## src/rtl/tag_fa_ctrl_pkg.sv

```systemverilog
// tag_fa_ctrl_pkg: state encoding, default geometry, derived widths and stats helper for the FA tag miss controller
package tag_fa_ctrl_pkg;
   localparam int DEF_BW_ACCESS_ADDR    = 32;
   localparam int DEF_N_WORDS_PER_BLOCK = 8;
   localparam int DEF_N_CAPACITY_BLOCKS = 16;
   localparam int BW_CAPACITY_BLOCKS    = $clog2(DEF_N_CAPACITY_BLOCKS);
   localparam int BW_WORDS_PER_BLOCK    = $clog2(DEF_N_WORDS_PER_BLOCK);
   localparam int STAT_W                = 32;
   typedef enum logic [2:0] {IDLE, LOOKUP, EVICT, FILL, INSTALL, RESPOND} state_e;
   function automatic logic [STAT_W-1:0] sat_inc(input logic [STAT_W-1:0] v);
      return &v ? v : v + STAT_W'(1);
   endfunction
endpackage

```

## src/rtl/tag_fa_victim_sel.sv

```systemverilog
// tag_fa_victim_sel: cold-fill counter and round-robin pointer that choose the replacement slot
module tag_fa_victim_sel
   import tag_fa_ctrl_pkg::*;
#(
   parameter int N_CAPACITY_BLOCKS = DEF_N_CAPACITY_BLOCKS
) (
   input  logic                                 clock_i,
   input  logic                                 reset_i,
   input  logic                                 advance_i,
   output logic [$clog2(N_CAPACITY_BLOCKS)-1:0] victim_o,
   output logic                                 full_o
);
   localparam int CB = $clog2(N_CAPACITY_BLOCKS);
   localparam int CW = CB + 1;
   logic [CW-1:0] count_q, count_d;
   logic [CB-1:0] ptr_q, ptr_d;
   // unused slots are handed out in order; once all are used the pointer rotates
   always_comb begin
      full_o   = count_q == CW'(N_CAPACITY_BLOCKS);
      victim_o = full_o ? ptr_q : count_q[CB-1:0];
      count_d  = (advance_i && !full_o) ? count_q + CW'(1) : count_q;
      ptr_d    = (advance_i && full_o) ? ptr_q + CB'(1) : ptr_q;
   end
   // fill count and round-robin pointer registers
   always_ff @(posedge clock_i) begin
      if (reset_i) begin
         count_q <= '0;
         ptr_q   <= '0;
      end else begin
         count_q <= count_d;
         ptr_q   <= ptr_d;
      end
   end
endmodule

```

## src/rtl/tag_fa_miss_controller.sv

```systemverilog
// tag_fa_miss_controller: sequences lookup/evict/fill/install on the FA tag table; TAG_FA_MISS_CTRL_STATS_EN adds hit/miss counters
module tag_fa_miss_controller
   import tag_fa_ctrl_pkg::*;
#(
   parameter int BW_ACCESS_ADDR    = DEF_BW_ACCESS_ADDR,
   parameter int N_WORDS_PER_BLOCK = DEF_N_WORDS_PER_BLOCK,
   parameter int N_CAPACITY_BLOCKS = DEF_N_CAPACITY_BLOCKS
) (
   input  logic                                 clock_i,
   input  logic                                 reset_i,
   input  logic                                 req_valid_i,
   input  logic [BW_ACCESS_ADDR-1:0]            req_addr_i,
   output logic                                 req_ready_o,
   output logic                                 resp_valid_o,
   output logic                                 resp_hit_o,
   output logic [$clog2(N_CAPACITY_BLOCKS)-1:0] resp_cache_addr_o,
   output logic [BW_ACCESS_ADDR-1:0]            tbl_search_addr_o,
   input  logic                                 tbl_hit_i,
   input  logic [$clog2(N_CAPACITY_BLOCKS)-1:0] tbl_cache_addr_i,
   input  logic [BW_ACCESS_ADDR-1:0]            tbl_victim_addr_i,
   output logic [$clog2(N_CAPACITY_BLOCKS)-1:0] tbl_cache_addr_o,
   output logic [BW_ACCESS_ADDR-1:0]            tbl_write_addr_o,
   output logic                                 tbl_wren_o,
   output logic                                 tbl_rmen_o,
   output logic                                 evict_req_o,
   output logic [BW_ACCESS_ADDR-1:0]            evict_addr_o,
   input  logic                                 evict_ack_i,
   output logic                                 fill_req_o,
   output logic [BW_ACCESS_ADDR-1:0]            fill_addr_o,
   input  logic                                 fill_ack_i,
   output logic [STAT_W-1:0]                    stat_hits_o,
   output logic [STAT_W-1:0]                    stat_misses_o
);
   localparam int CB = $clog2(N_CAPACITY_BLOCKS);
   localparam int WB = $clog2(N_WORDS_PER_BLOCK);
   localparam logic [BW_ACCESS_ADDR-1:0] BLK_MASK = ~((BW_ACCESS_ADDR'(1) << WB) - BW_ACCESS_ADDR'(1));
   state_e                  state_q, state_d;
   logic [BW_ACCESS_ADDR-1:0] addr_q, addr_d, evict_addr_q, evict_addr_d;
   logic                    rm_q, rm_d, hit_q, hit_d;
   logic [CB-1:0]           slot_q, slot_d, victim;
   logic                    full;
   tag_fa_victim_sel #(.N_CAPACITY_BLOCKS(N_CAPACITY_BLOCKS)) u_victim (
      .clock_i  (clock_i),
      .reset_i  (reset_i),
      .advance_i(state_q == INSTALL),
      .victim_o (victim),
      .full_o   (full)
   );
   // next state; rm_q marks the single rmen cycle that closes an eviction
   always_comb begin
      state_d      = state_q;
      addr_d       = addr_q;
      evict_addr_d = evict_addr_q;
      rm_d         = rm_q;
      hit_d        = hit_q;
      slot_d       = slot_q;
      case (state_q)
         IDLE: if (req_valid_i) begin
            addr_d  = req_addr_i & BLK_MASK;
            state_d = LOOKUP;
         end
         LOOKUP: begin
            hit_d   = tbl_hit_i;
            slot_d  = tbl_hit_i ? tbl_cache_addr_i : victim;
            rm_d    = 1'b0;
            state_d = tbl_hit_i ? RESPOND : full ? EVICT : FILL;
            if (!tbl_hit_i && full) evict_addr_d = tbl_victim_addr_i & BLK_MASK;
         end
         EVICT: begin
            rm_d    = rm_q ? 1'b0 : evict_ack_i;
            state_d = rm_q ? FILL : EVICT;
         end
         FILL:    state_d = fill_ack_i ? INSTALL : FILL;
         INSTALL: state_d = RESPOND;
         RESPOND: state_d = IDLE;
         default: state_d = IDLE;
      endcase
   end
   // controller registers
   always_ff @(posedge clock_i) begin
      if (reset_i) begin
         state_q      <= IDLE;
         addr_q       <= '0;
         evict_addr_q <= '0;
         rm_q         <= 1'b0;
         hit_q        <= 1'b0;
         slot_q       <= '0;
      end else begin
         state_q      <= state_d;
         addr_q       <= addr_d;
         evict_addr_q <= evict_addr_d;
         rm_q         <= rm_d;
         hit_q        <= hit_d;
         slot_q       <= slot_d;
      end
   end
   assign req_ready_o       = state_q == IDLE;
   assign resp_valid_o      = state_q == RESPOND;
   assign resp_hit_o        = resp_valid_o & hit_q;
   assign resp_cache_addr_o = resp_valid_o ? slot_q : '0;
   assign tbl_search_addr_o = addr_q;
   assign tbl_write_addr_o  = addr_q;
   assign tbl_cache_addr_o  = victim;
   assign tbl_wren_o        = state_q == INSTALL;
   assign tbl_rmen_o        = state_q == EVICT && rm_q;
   assign evict_req_o       = state_q == EVICT && !rm_q;
   assign evict_addr_o      = evict_addr_q;
   assign fill_req_o        = state_q == FILL;
   assign fill_addr_o       = addr_q;
`ifdef TAG_FA_MISS_CTRL_STATS_EN
   logic [STAT_W-1:0] hits_q, hits_d, misses_q, misses_d;
   // saturating tallies bumped once per response
   always_comb begin
      hits_d   = (state_q == RESPOND && hit_q) ? sat_inc(hits_q) : hits_q;
      misses_d = (state_q == RESPOND && !hit_q) ? sat_inc(misses_q) : misses_q;
   end
   // stats registers
   always_ff @(posedge clock_i) begin
      if (reset_i) begin
         hits_q   <= '0;
         misses_q <= '0;
      end else begin
         hits_q   <= hits_d;
         misses_q <= misses_d;
      end
   end
   assign stat_hits_o   = hits_q;
   assign stat_misses_o = misses_q;
`else
   assign stat_hits_o   = '0;
   assign stat_misses_o = '0;
`endif
endmodule
```

## config.mk

```make
export PLATFORM = ihp-sg13g2
export DESIGN_NAME = tag_fa_miss_controller
export DESIGN_NICKNAME = d
export VERILOG_FILES = /design/src/rtl/tag_fa_ctrl_pkg.sv /design/src/rtl/tag_fa_victim_sel.sv /design/src/rtl/tag_fa_miss_controller.sv
export SDC_FILE = /design/constraint.sdc
export NUM_CORES = 1
export LEC_CHECK = 0
export BUFFER_PORTS_ARGS = -buffer_cell sg13g2_buf_2
export CAP_MARGIN = 20
export CORE_MARGIN = 35
export CORE_UTILIZATION = 40
export CTS_BUF_LIST = sg13g2_buf_4
export DETAILED_ROUTE_END_ITERATION = 16
export PLACE_DENSITY = 0.73
export SYNTH_ARGS = -nofsm -noshare
export SYNTH_HDL_FRONTEND = slang
export SYNTH_SLANG_ARGS = --single-unit
```

## constraint.sdc

```tcl
create_clock -name clock_i -period 1.49 [get_ports clock_i]
set_clock_uncertainty 0.1 [all_clocks]
set_input_delay 0.298 -clock clock_i [delete_from_list [all_inputs] [get_ports clock_i]]
set_output_delay 0.298 -clock clock_i [all_outputs]
set_load 0.02 [all_outputs]
```

; ---- Word level (Yosys, flattened, before mapping)
; Cells that the tools add are included.
[totals]
latchBits = 0
out_inout_bits = 207
regBits = 76
rom_bits = 0
memories = 0
mem_bits_rw = 0
input_bits = 74
[op_classes]
reduce_logical = 12
mul = 0
n_addsub = 2
order_cmp = 0
n_bitwise = 1
n_eq_ne = 7
n_div = 0
shifts = 0
mux = 11
[op_table]
columns = cell, count
row1 = 3-bit one-hot mux with 5 select lines, 1
row2 = 4-bit 2-to-1 mux, 3
row3 = 3-bit 2-to-1 mux, 3
row4 = 3-bit by 2-bit equality test with 1-bit output (second input constant), 2
row5 = 3-bit equality test (second input constant), 2
row6 = 5-bit by 1-bit adder with 5-bit output (second input constant), 1
row7 = 5-bit equality test (second input constant), 1
row8 = 1-bit logical AND, 5
row9 = 4-bit by 1-bit adder with 4-bit output (second input constant), 1
row10 = 2-bit AND reduction, 2
row11 = 3-bit by 1-bit equality test with 1-bit output (second input constant), 1
row12 = 1-bit logical NOT, 3
row13 = 3-bit logical NOT, 1
row14 = 1-bit 2-to-1 mux, 3
row15 = 2-bit inequality test (second input constant), 1
row16 = 1-bit one-hot mux with 2 select lines, 1
row17 = 2-bit nonzero test, 1
row18 = 1-bit AND, 1

; ---- Longest topological paths before layout
; Gate-level depths: netlist of the first run.
[logic_depth]
depth_word = 4
depth_mapped = 7

; ---- Cells and area by module
; A second synthesis of the first run with hierarchy kept.
[unflattened]
cells_unflattened = 513
hier_area_um2 = 8173.7
[modules_own_cells]
columns = module, cells_per_inst, n_inst, area_each_um2
row1 = tag_fa_miss_controller, 464, 1, 7301.0
row2 = tag_fa_victim_sel, 49, 1, 872.7

; ---- Worst setup path before layout of the first run
; Ideal clock, no wire load.
[synth_timing]
kind = register to register
start = register u_victim.count_q[1]
end = register evict_addr_q[18], in the netlist evict_addr_o[18]
path_slack_ns = 0.263
t_arrival_ns = 1.005
synth_period_minus_slack_ns = 1.227
stages_incl_launch_ff = 7
n_path_buf = 2
path_cell_list = dfrbpq_1 nor3_1 nand2_2 nor3_2 buf_8 buf_8 mux2_1
[synth_via]
elab_chain_cells = 3
[synth_rtl]
columns = item, line_no
row1 = start: declaration, tag_fa_victim_sel.sv:15  ; logic [CW-1:0] count_q, count_d;
row2 = start signal: assignment, tag_fa_victim_sel.sv:30  ; count_q <= count_d;
row3 = 5-bit equality test, tag_fa_victim_sel.sv:19  ; full_o = count_q == CW'(N_CAPACITY_BLOCKS);
row4 = 1-bit logical AND, tag_fa_miss_controller.sv:67  ; if (!tbl_hit_i && full) evict_addr_d = tbl_victim_addr_i & BLK_MASK;
row5 = 2-bit AND reduction (no source line), -
row6 = end signal: assignment, tag_fa_miss_controller.sv:91  ; evict_addr_q <= evict_addr_d;
row7 = end: declaration, tag_fa_miss_controller.sv:38  ; logic [BW_ACCESS_ADDR-1:0] addr_q, addr_d, evict_addr_q, evict_addr_d;
; No other way between the ends.
; A chain may end at the register's enable or synchronous reset.

; ---- Worst setup path in the final report of the first run
[layout_timing]
start = register state_q[2]
end = output port tbl_wren_o
[layout_via]
elab_chain_cells = 1
[layout_rtl]
columns = item, line_no
row1 = start: declaration, tag_fa_miss_controller.sv:37  ; state_e state_q, state_d;
row2 = start signal: assignment, tag_fa_miss_controller.sv:89  ; state_q <= state_d;
row3 = 3-bit equality test, tag_fa_miss_controller.sv:104  ; assign tbl_wren_o = state_q == INSTALL;
row4 = end: declaration, tag_fa_miss_controller.sv:23  ; output logic tbl_wren_o,
; No other way between the ends.

==> results.sh, run 1 <==
export IMPL_status="finished, violations left"
export IMPL_violations="fanout limit"
export IMPL_final_common_cell="buf_2"
export IMPL_dp_hpwl_um=20570
export IMPL_ir_worst_vdd_mv=7.480
export IMPL_sw_frac_of_total_pct=22.30
export IMPL_cts_tree="done"
export IMPL_drtIter0Drc=201
export IMPL_cts_path_max_buffers=2
export IMPL_p_comb_share_pct=16.4
export IMPL_p_leak_nw=597.9
export IMPL_p_int_mw=3.545
export IMPL_finalSetupViolCount=0
export IMPL_h_tree_depth=4
export IMPL_setup_tns_ps=0
export IMPL_io_pins=281
export IMPL_post_route_min_period_ps=1403
export IMPL_clk_pin_slew_ps=50
export IMPL_fillers=1068
export IMPL_die_x_um=209.1
export IMPL_synth_area_mm2=0.007744
export IMPL_fp_dieArea_mm2=0.04374
export IMPL_finalCritPeriodShare_pct=94.14
export IMPL_ant_nets=0
export IMPL_yosysUniqueCellTypes=32
export IMPL_cts_root_buffer="buf_4"
export IMPL_fin_nets=858
export IMPL_p_per_area_mw_per_mm2=448.3
export IMPL_drv_fanout=1
export IMPL_yosys_warnings=1
export IMPL_antenna_found_initial=0
export IMPL_multi_input_comb_area_mm2=0.002800
export IMPL_dp_slack_ps=136.3
export IMPL_drc=0
export IMPL_p_sw_mw=1.018
export IMPL_metal2_length_um=10690
export IMPL_area_growth_pct=31.44
export IMPL_maxCapViolations=0
export IMPL_drive_gt1_share_pct=30.41
export IMPL_overflow=0
export IMPL_cp_max_fo=8
export IMPL_wire_per_inst_um=29.77
export IMPL_critPathArrivalTime_ps=1000
export IMPL_rows=36
export IMPL_drt_pass1_iter_count=4
export IMPL_tap_cells=0
export IMPL_report_final_slew_viol_count=0
export IMPL_grt_pass1_wl_um=32510
export IMPL_yosysSeqAreaShare_pct=48.08
export IMPL_power_frac_seq_pct=64.0
export IMPL_clk_latency_ps=290
export IMPL_grt_max_degree=17
export IMPL_timing_final_ws_setup_ps=87.27
export IMPL_critPathRequiredTime_ps=1090
export IMPL_via_count=3713
export IMPL_startpoint_type="flip-flop"
export IMPL_critPathKind="reg2out"
export IMPL_route_metal3_wl_um=12620
export IMPL_antenna_cells=0
export IMPL_ff_latch_area_mm2=0.003727
export IMPL_gp_congestion=0.6366
export IMPL_wl_metal4_um=94
export IMPL_numPortBuffers=198
export IMPL_start_util_pct=41.02
export IMPL_routed_wl_um=23400
export IMPL_min_path_type="in2reg"
export IMPL_synth_seq_cells=76
export IMPL_max_slew_margin_rel_pct=87.72
export IMPL_grt_pass1_vias=3856
export IMPL_hold_viol_final=0
export IMPL_p_clk_share_pct=19.6
export IMPL_power_mw=4.563
export IMPL_synth_main_ff_cell="dfrbpq_1"
export IMPL_coreArea_mm2=0.01888
export IMPL_rsz0062_at_grt="yes"
export IMPL_worst_hold_slack_ps=70.92
export IMPL_tightest_slew_ps=307.9
export IMPL_cts_buffers=17
export IMPL_synth_cells=524
export IMPL_clock_fmax_mhz=712.9
export IMPL_syn_area_per_cell_um2=14.78
export IMPL_grtUsageTotal_pct=6.939
export IMPL_end_kind="output pin"
export IMPL_final_cell_mix="204 x buf_2, 76 x tielo, 76 x tiehi"
export IMPL_fp_dieH_um=209.1
export IMPL_cts_sinks=76
export IMPL_via_per_inst=4.724
[power groups by stage]
stage	Combinational [mW]	Clock, mW	Sequential [mW]
2_1_floorplan	0.463	0	2.98
3_3_place_gp	0.701	0	2.95
3_5_place_dp	0.710	0	2.95
4_1_cts	0.713	0.928	2.92
5_1_grt	0.806	1.02	2.93
6_report	0.747	0.896	2.92
[per-stage QoR]
| stage | std cells | area (um2) | util, % |
|---|---|---|---|
| floorplan | 674 | 8833 | - |
| global placement | 758 | 9809 | 51.96 |
| detailed placement | 758 | 9809 | 51.96 |
| CTS | 779 | 10090 | 53.44 |
| global route | 786 | 10180 | 53.92 |
| finish | 786 | 10180 | 53.92 |
[worst paths after layout]
check / slack, ps / cells past startpoint / endpoint / startpoint
setup / recovery: 90 / 4 / tbl_wren_o / state_q[2]
hold / removal: 70 / 3 / fill_addr_o[6] / req_addr_i[6]
setup reg to reg: 140 / 6 / evict_addr_o[6] / state_q[1]
hold reg to reg: 220 / 2 / fill_addr_o[7] / fill_addr_o[7]
[timing repair]
| action | in CTS | in global routing |
|---|---|---|
| hold buffers | 0 | 0 |
| setup buffers | 0 | 7 |
| resized for setup | 2 | 9 |
| hold endpoints to repair | 0 | 0 |
| endpoints found under the setup margin | 2 | 12 |
| pin swaps | 0 | 2 |
[state kept, by name (all words and copies together), names as in the netlist]
register	count
evict_addr_o	29
fill_addr_o	29
hit_q	1
rm_q	1
slot_q	4
state_q	3
u_victim.count_q	5
u_victim.ptr_q	4
[cells by family (layout without fill, tap and decap cells)]
group | count (synthesis) | count (layout) | share of synthesized area [%]
AND/OR/NAND/NOR | 197 | 197 | 22.00
multiplexers | 31 | 31 | 7.263
AO/OA/AOI/OAI | 45 | 45 | 5.388
XOR/XNOR | 5 | 5 | 0.9372
flip-flops | 76 | 76 | 48.08
buffers and inverters | 168 | 280 | 16.14
other | 2 | 152 | 0.1874
[final cells by class]
cell class,count,area share (%)
Multi-Input combinational cell,278,27.50
Inverter,10,0.5348
Clock buffer,17,2.424
Clock inverter,4,0.2139
Sequential cell,76,36.61
Tie cell,152,10.84
Timing Repair Buffer,249,21.87
[synth_stat cells, drive strengths merged, types with 4 or more instances]
master | instances | area share [%]
mux2 | 31 | 7.3
inv | 10 | 0.70
and2 | 9 | 1.1
nor4 | 9 | 1.3
nand2 | 66 | 6.2
buf | 158 | 15
nand3 | 6 | 0.70
nor3 | 11 | 1.5
a21oi | 37 | 4.3
nor2b | 62 | 7.3
nand2b | 6 | 0.84
nor2 | 19 | 1.8
dfrbpq | 76 | 48
xor2 | 4 | 0.75
o21ai | 5 | 0.59
[worst max-delay path, stage by stage, from the launching register on]
cell and delay, ps:
dfrbpq_1 210, buf_1 190, nand2_2 130, inv_1 80, buf_2 110
[routing by layer]
layer | up-vias | track usage [%] | part of all wire [%]
Metal2 | 1698 | 14.38 | 46
Metal4 | 0 | 0 | 0.40
Metal1 | 1984 | - | -
Metal5 | - | 0 | 0
Metal3 | 31 | 13.40 | 54
(Power assumes the default switching activity.)
==> run 2, diff against run 1 <==
--- a/config.mk
+++ b/config.mk
@@ -8,10 +8,10 @@
 export BUFFER_PORTS_ARGS = -buffer_cell sg13g2_buf_2
 export CAP_MARGIN = 20
 export CORE_MARGIN = 35
-export CORE_UTILIZATION = 40
+export CORE_UTILIZATION = 47
 export CTS_BUF_LIST = sg13g2_buf_4
 export DETAILED_ROUTE_END_ITERATION = 16
-export PLACE_DENSITY = 0.73
+export PLACE_DENSITY = 0.84
 export SYNTH_ARGS = -nofsm -noshare
 export SYNTH_HDL_FRONTEND = slang
 export SYNTH_SLANG_ARGS = --single-unit
==> results.sh, run 2 (synthesis gave the netlist of run 1 again) <==
export IMPL_p_comb_share_pct=16.2
export IMPL_cts_buffers=17
export IMPL_rows=33
export IMPL_cts_root_buffer="buf_4"
export IMPL_cp_cell_sequence="nor2b_1, nand3_1, nand2b_1, buf_2"
export IMPL_r2r_end="evict_addr_o[29]"
export IMPL_worst_path_max_delay_cell="dfrbpq_1"
export IMPL_gp_congestion=0.6451
export IMPL_via_count=3601
export IMPL_top_layer="Metal4"
export IMPL_clk_pin_slew_ps=40
export IMPL_wl_metal4_um=145
export IMPL_drtIter0Drc=126
export IMPL_hold_buffers=0
export IMPL_drive_gt1_share_pct=30.51
export IMPL_critPathMaxStageDelay_ps=230
export IMPL_sw_frac_of_total_pct=21.70
export IMPL_critPathRequiredTime_ps=1090
export IMPL_violations="fanout limit"
export IMPL_p_int_mw=3.544
export IMPL_h_tree_depth=4
export IMPL_status="finished, violations left"
export IMPL_start_util_pct=48.44
export IMPL_fin_nets=852
export IMPL_antenna_found_initial=0
export IMPL_fp_dieH_um=198.4
export IMPL_via_per_inst=4.617
export IMPL_final_cell_mix="203 x buf_2, 76 x tielo, 76 x tiehi"
export IMPL_p_sw_mw=0.9821
export IMPL_route_metal3_wl_um=12030
export IMPL_tap_cells=0
export IMPL_post_route_min_period_ps=1430
export IMPL_wire_per_inst_um=29.83
export IMPL_maxCapViolations=0
export IMPL_die_x_um=198.4
export IMPL_ir_worst_vdd_mv=8.261
export IMPL_hold_viol_final=0
export IMPL_overflow=0
export IMPL_ant_nets=0
export IMPL_coreArea_mm2=0.01599
export IMPL_power_frac_seq_pct=64.7
export IMPL_dp_hpwl_um=20840
export IMPL_finalCritPeriodShare_pct=96.00
export IMPL_io_pins=281
export IMPL_routed_wl_um=23260
export IMPL_p_clk_share_pct=19.1
export IMPL_fp_dieArea_mm2=0.03935
export IMPL_worst_hold_slack_ps=92.44
export IMPL_end_kind="output pin"
export IMPL_metal2_length_um=11090
export IMPL_antenna_cells=0
export IMPL_p_per_area_mw_per_mm2=447.7
export IMPL_startpoint_type="flip-flop"
export IMPL_critPathArrivalTime_ps=1030
export IMPL_cts_path_max_buffers=2
export IMPL_clock_fmax_mhz=699.1
export IMPL_final_common_cell="buf_2"
export IMPL_max_slew_margin_rel_pct=88.24
export IMPL_drv_fanout=1
export IMPL_critPathKind="reg2out"
export IMPL_critPathCapture="tbl_cache_addr_o[1]"
export IMPL_grt_max_degree=17
export IMPL_cp_max_fo=4
export IMPL_r2r_start="u_victim.count_q[4]"
export IMPL_cts_tree="done"
export IMPL_setup_tns_ps=0
export IMPL_numPortBuffers=198
export IMPL_report_final_slew_viol_count=0
export IMPL_tightest_slew_ps=294.8
export IMPL_clk_latency_ps=280
export IMPL_min_path_type="in2reg"
export IMPL_finalSetupViolCount=0
export IMPL_p_leak_nw=418.6
export IMPL_grt_pass1_vias=3824
export IMPL_grtUsageTotal_pct=7.552
export IMPL_rsz0062_at_grt="no"
export IMPL_area_growth_pct=30.55
export IMPL_drt_pass1_iter_count=4
export IMPL_grt_pass1_wl_um=31700
export IMPL_startpoint="u_victim.count_q[4]"
export IMPL_r2r_cells=6
export IMPL_cts_sinks=76
export IMPL_drc=0
export IMPL_reg2reg_slack_ps=120
## run 2: routing by layer
layer,up-vias,track usage (%)
Metal2,1590,16.53
Metal4,0,0
Metal5,-,0
Metal1,1965,-
Metal3,46,13.88
## run 2: power groups by stage
stage / registers [mW] / clock network, mW / logic (mW)
4_1_cts: 2.93 / 0.899 / 0.707
2_1_floorplan: 2.98 / 0 / 0.463
5_1_grt: 2.93 / 0.966 / 0.799
6_report: 2.93 / 0.864 / 0.735
3_5_place_dp: 2.96 / 0 / 0.703
3_3_place_gp: 2.95 / 0 / 0.691
## run 2: repair_timing
item	in CTS	in global routing
setup buffers	0	2
endpoints found under the setup margin	6	10
resized for setup	3	7
endpoints found under the hold margin	0	0
## run 2: worst min path at each step
| stage | to | startpoint | cells past startpoint | slack, ps |
|---|---|---|---|---|
| 3_5_place_dp | fill_addr_o[21] | fill_addr_o[21] | 2 | 210 |
| 2_1_floorplan | slot_q[0] | slot_q[0] | 2 | 190 |
| 3_3_place_gp | fill_addr_o[24] | fill_addr_o[24] | 2 | 200 |
| 6_report | fill_addr_o[10] | req_addr_i[10] | 3 | 90 |
| 4_1_cts | fill_addr_o[10] | req_addr_i[10] | 3 | 80 |
| 5_1_grt | fill_addr_o[10] | req_addr_i[10] | 3 | 60 |
## run 2: cell type report
cell class	instances	area (um2)
fillers	852	5877
flip-flops and latches	76	3725
multi-input cells	278	2796
repair buffers	243	2161
tie cells	152	1103
clock buffers	17	246.8
inverters	10	56.25
clock inverters	4	21.77
## run 2: worst max-delay path: cells and delay by family (launching register included)
kind	cells	cell delay [ps]
buffers and inverters	1	110
DFF	1	230
and+or+nand+nor	3	420
## run 2: per-stage QoR
step / total power, mW / instances / util [%] / instance area, um2 / setup WS (ps)
2_1_floorplan: 3.439 / 674 / - / 8833 / 263.0
3_3_place_gp: 3.646 / 757 / 61.15 / 9776 / 171.1
3_5_place_dp: 3.663 / 757 / 61.15 / 9776 / 110.4
4_1_cts: 4.532 / 778 / 62.89 / 10050 / 17.91
5_1_grt: 4.698 / 780 / 63.24 / 10110 / 1.555
6_report: 4.526 / 780 / 63.24 / 10110 / 59.61
==> run 3, diff against run 2 <==
--- a/config.mk
+++ b/config.mk
@@ -8,10 +8,10 @@
 export BUFFER_PORTS_ARGS = -buffer_cell sg13g2_buf_2
 export CAP_MARGIN = 20
 export CORE_MARGIN = 35
-export CORE_UTILIZATION = 47
+export CORE_UTILIZATION = 35
 export CTS_BUF_LIST = sg13g2_buf_4
 export DETAILED_ROUTE_END_ITERATION = 16
-export PLACE_DENSITY = 0.84
+export PLACE_DENSITY = 0.65
 export SYNTH_ARGS = -nofsm -noshare
 export SYNTH_HDL_FRONTEND = slang
 export SYNTH_SLANG_ARGS = --single-unit
==> results.sh, run 3 (synthesis gave the netlist of run 1 again) <==
export IMPL_status="finished, violations left"
export IMPL_violations="fanout limit"
export IMPL_cp_max_fo=8
export IMPL_start_util_pct=36.35
export IMPL_rows=38
export IMPL_finalCritPeriodShare_pct=96.35
export IMPL_worst_path_max_delay_cell="dfrbpq_2"
export IMPL_dp_slack_ps=138.7
export IMPL_critPathRequiredTime_ps=1090
export IMPL_place_inst=751
export IMPL_critPathMaxStageDelay_ps=230
export IMPL_cts_path_max_buffers=2
export IMPL_fillers=1291
export IMPL_p_sw_mw=1.012
export IMPL_report_final_slew_viol_count=0
export IMPL_end_kind="output pin"
export IMPL_p_per_area_mw_per_mm2=451.1
export IMPL_tightest_slew_ps=321.9
export IMPL_hold_viol_final=0
export IMPL_cts_buffers=17
export IMPL_fin_nets=848
export IMPL_sw_frac_of_total_pct=22.20
export IMPL_critPathArrivalTime_ps=1040
export IMPL_fin_area_mm2=0.01011
export IMPL_antenna_cells=0
export IMPL_routed_wl_um=23740
export IMPL_ant_nets=0
export IMPL_power_frac_seq_pct=64.1
export IMPL_clock_fmax_mhz=696.5
export IMPL_die_x_um=218.7
export IMPL_post_route_min_period_ps=1436
export IMPL_cp_cell_sequence="nand2b_1, nor4_1, or2_1, buf_2"
export IMPL_io_pins=281
export IMPL_timing_final_ws_setup_ps=54.32
export IMPL_postPlaceCellArea_mm2=0.009771
export IMPL_clk_latency_ps=280
export IMPL_dp_hpwl_um=20820
export IMPL_drv_fanout=1
export IMPL_drtIter0Drc=157
export IMPL_tap_cells=0
export IMPL_cts_root_buffer="buf_4"
export IMPL_max_slew_margin_rel_pct=87.16
export IMPL_cts_sinks=76
export IMPL_p_clk_share_pct=19.6
export IMPL_antenna_found_initial=0
export IMPL_fp_dieH_um=218.7
export IMPL_cts_tree="done"
export IMPL_drive_gt1_share_pct=30.93
export IMPL_p_comb_share_pct=16.3
export IMPL_final_common_cell="buf_2"
export IMPL_grt_pass1_vias=3877
export IMPL_gp_congestion=0.6147
export IMPL_h_tree_depth=4
export IMPL_wire_per_inst_um=30.59
export IMPL_final_cell_mix="205 x buf_2, 76 x tielo, 76 x tiehi"
export IMPL_p_int_mw=3.547
export IMPL_area_growth_pct=30.53
export IMPL_grt_max_degree=17
export IMPL_critPathKind="reg2out"
export IMPL_rsz0062_at_grt="yes"
export IMPL_startpoint_type="flip-flop"
export IMPL_min_path_type="in2reg"
export IMPL_drt_pass1_iter_count=4
export IMPL_finalSetupViolCount=0
export IMPL_numPortBuffers=198
export IMPL_via_count=3610
export IMPL_coreArea_mm2=0.02130
export IMPL_grtUsageTotal_pct=6.241
export IMPL_fin_cells=776
export IMPL_fp_dieArea_mm2=0.04785
export IMPL_via_per_inst=4.652
export IMPL_clk_pin_slew_ps=50
export IMPL_drc=0
export IMPL_grt_pass1_wl_um=32030
export IMPL_overflow=0
export IMPL_maxCapViolations=0
export IMPL_p_leak_nw=745.2
export IMPL_ir_worst_vdd_mv=6.100
-- run 3: changes by cell type in the layout (fill, tap and decap cells not counted), sizes merged --
cell  previous run  this run
buf            260       256
-- run 3: path summary, 6_finish.rpt --
path	start	to	slack (ps)	cells past startpoint
worst max-delay path	u_victim.count_q[0]	tbl_cache_addr_o[3]	50	4
worst min-delay path	req_addr_i[5]	fill_addr_o[5]	80	3
worst max register to register	state_q[1]	evict_addr_o[10]	150	6
worst min register to register	fill_addr_o[13]	fill_addr_o[13]	220	2
-- run 3: power groups by stage --
stage / registers (mW) / clock network, mW / logic (mW)
5_1_grt: 2.93 / 1.02 / 0.803
2_1_floorplan: 2.98 / 0 / 0.463
3_5_place_dp: 2.96 / 0 / 0.708
4_1_cts: 2.92 / 0.940 / 0.711
3_3_place_gp: 2.95 / 0 / 0.703
6_report: 2.92 / 0.893 / 0.743
-- run 3: metrics by stage --
stage	util [%]	power [mW]	TNS (ps)	hold slack [ps]
finish	47.45	4.560	0	79.02
global route	47.45	4.752	-41.30	40.79
CTS	47.16	4.572	0	57.75
detailed placement	45.86	3.666	0	208.8
global placement	45.86	3.656	0	206.1
floorplan	-	3.439	0	193.0
-- run 3: worst max-delay path: cells and delay by family (launching register included) --
kind | cells | cell delay [ps]
and+or+nand+nor | 3 | 430
DFF | 1 | 230
buffers and inverters | 1 | 100
-- run 3: final cells by class --
| cell class | instances | area (um2) | area share, % |
|---|---|---|---|
| flip-flops and latches | 76 | 3727 | 36.87 |
| multi-input cells | 278 | 2785 | 27.55 |
| repair buffers | 239 | 2170 | 21.47 |
| tie cells | 152 | 1103 | 10.91 |
| clock buffers | 17 | 246.8 | 2.441 |
| inverters | 10 | 54.43 | 0.5385 |
| clock inverters | 4 | 21.77 | 0.2154 |
-- run 3: what timing repair did --
| action | CTS | global route |
|---|---|---|
| hold buffers | 0 | 0 |
| setup buffers | 0 | 4 |
| hold endpoints to repair | 0 | 0 |
| endpoints found under the setup margin | 5 | 10 |
| resized for setup | 2 | 7 |
-- run 3: metal layers --
layer / GRT usage (%) / up-vias / wire length (um)
Metal1: - / 1956 / -
Metal2: 12.39 / 1603 / 10740
Metal3: 12.45 / 51 / 12720
Metal4: 0.05374 / 0 / 276
Metal5: 0 / - / 0
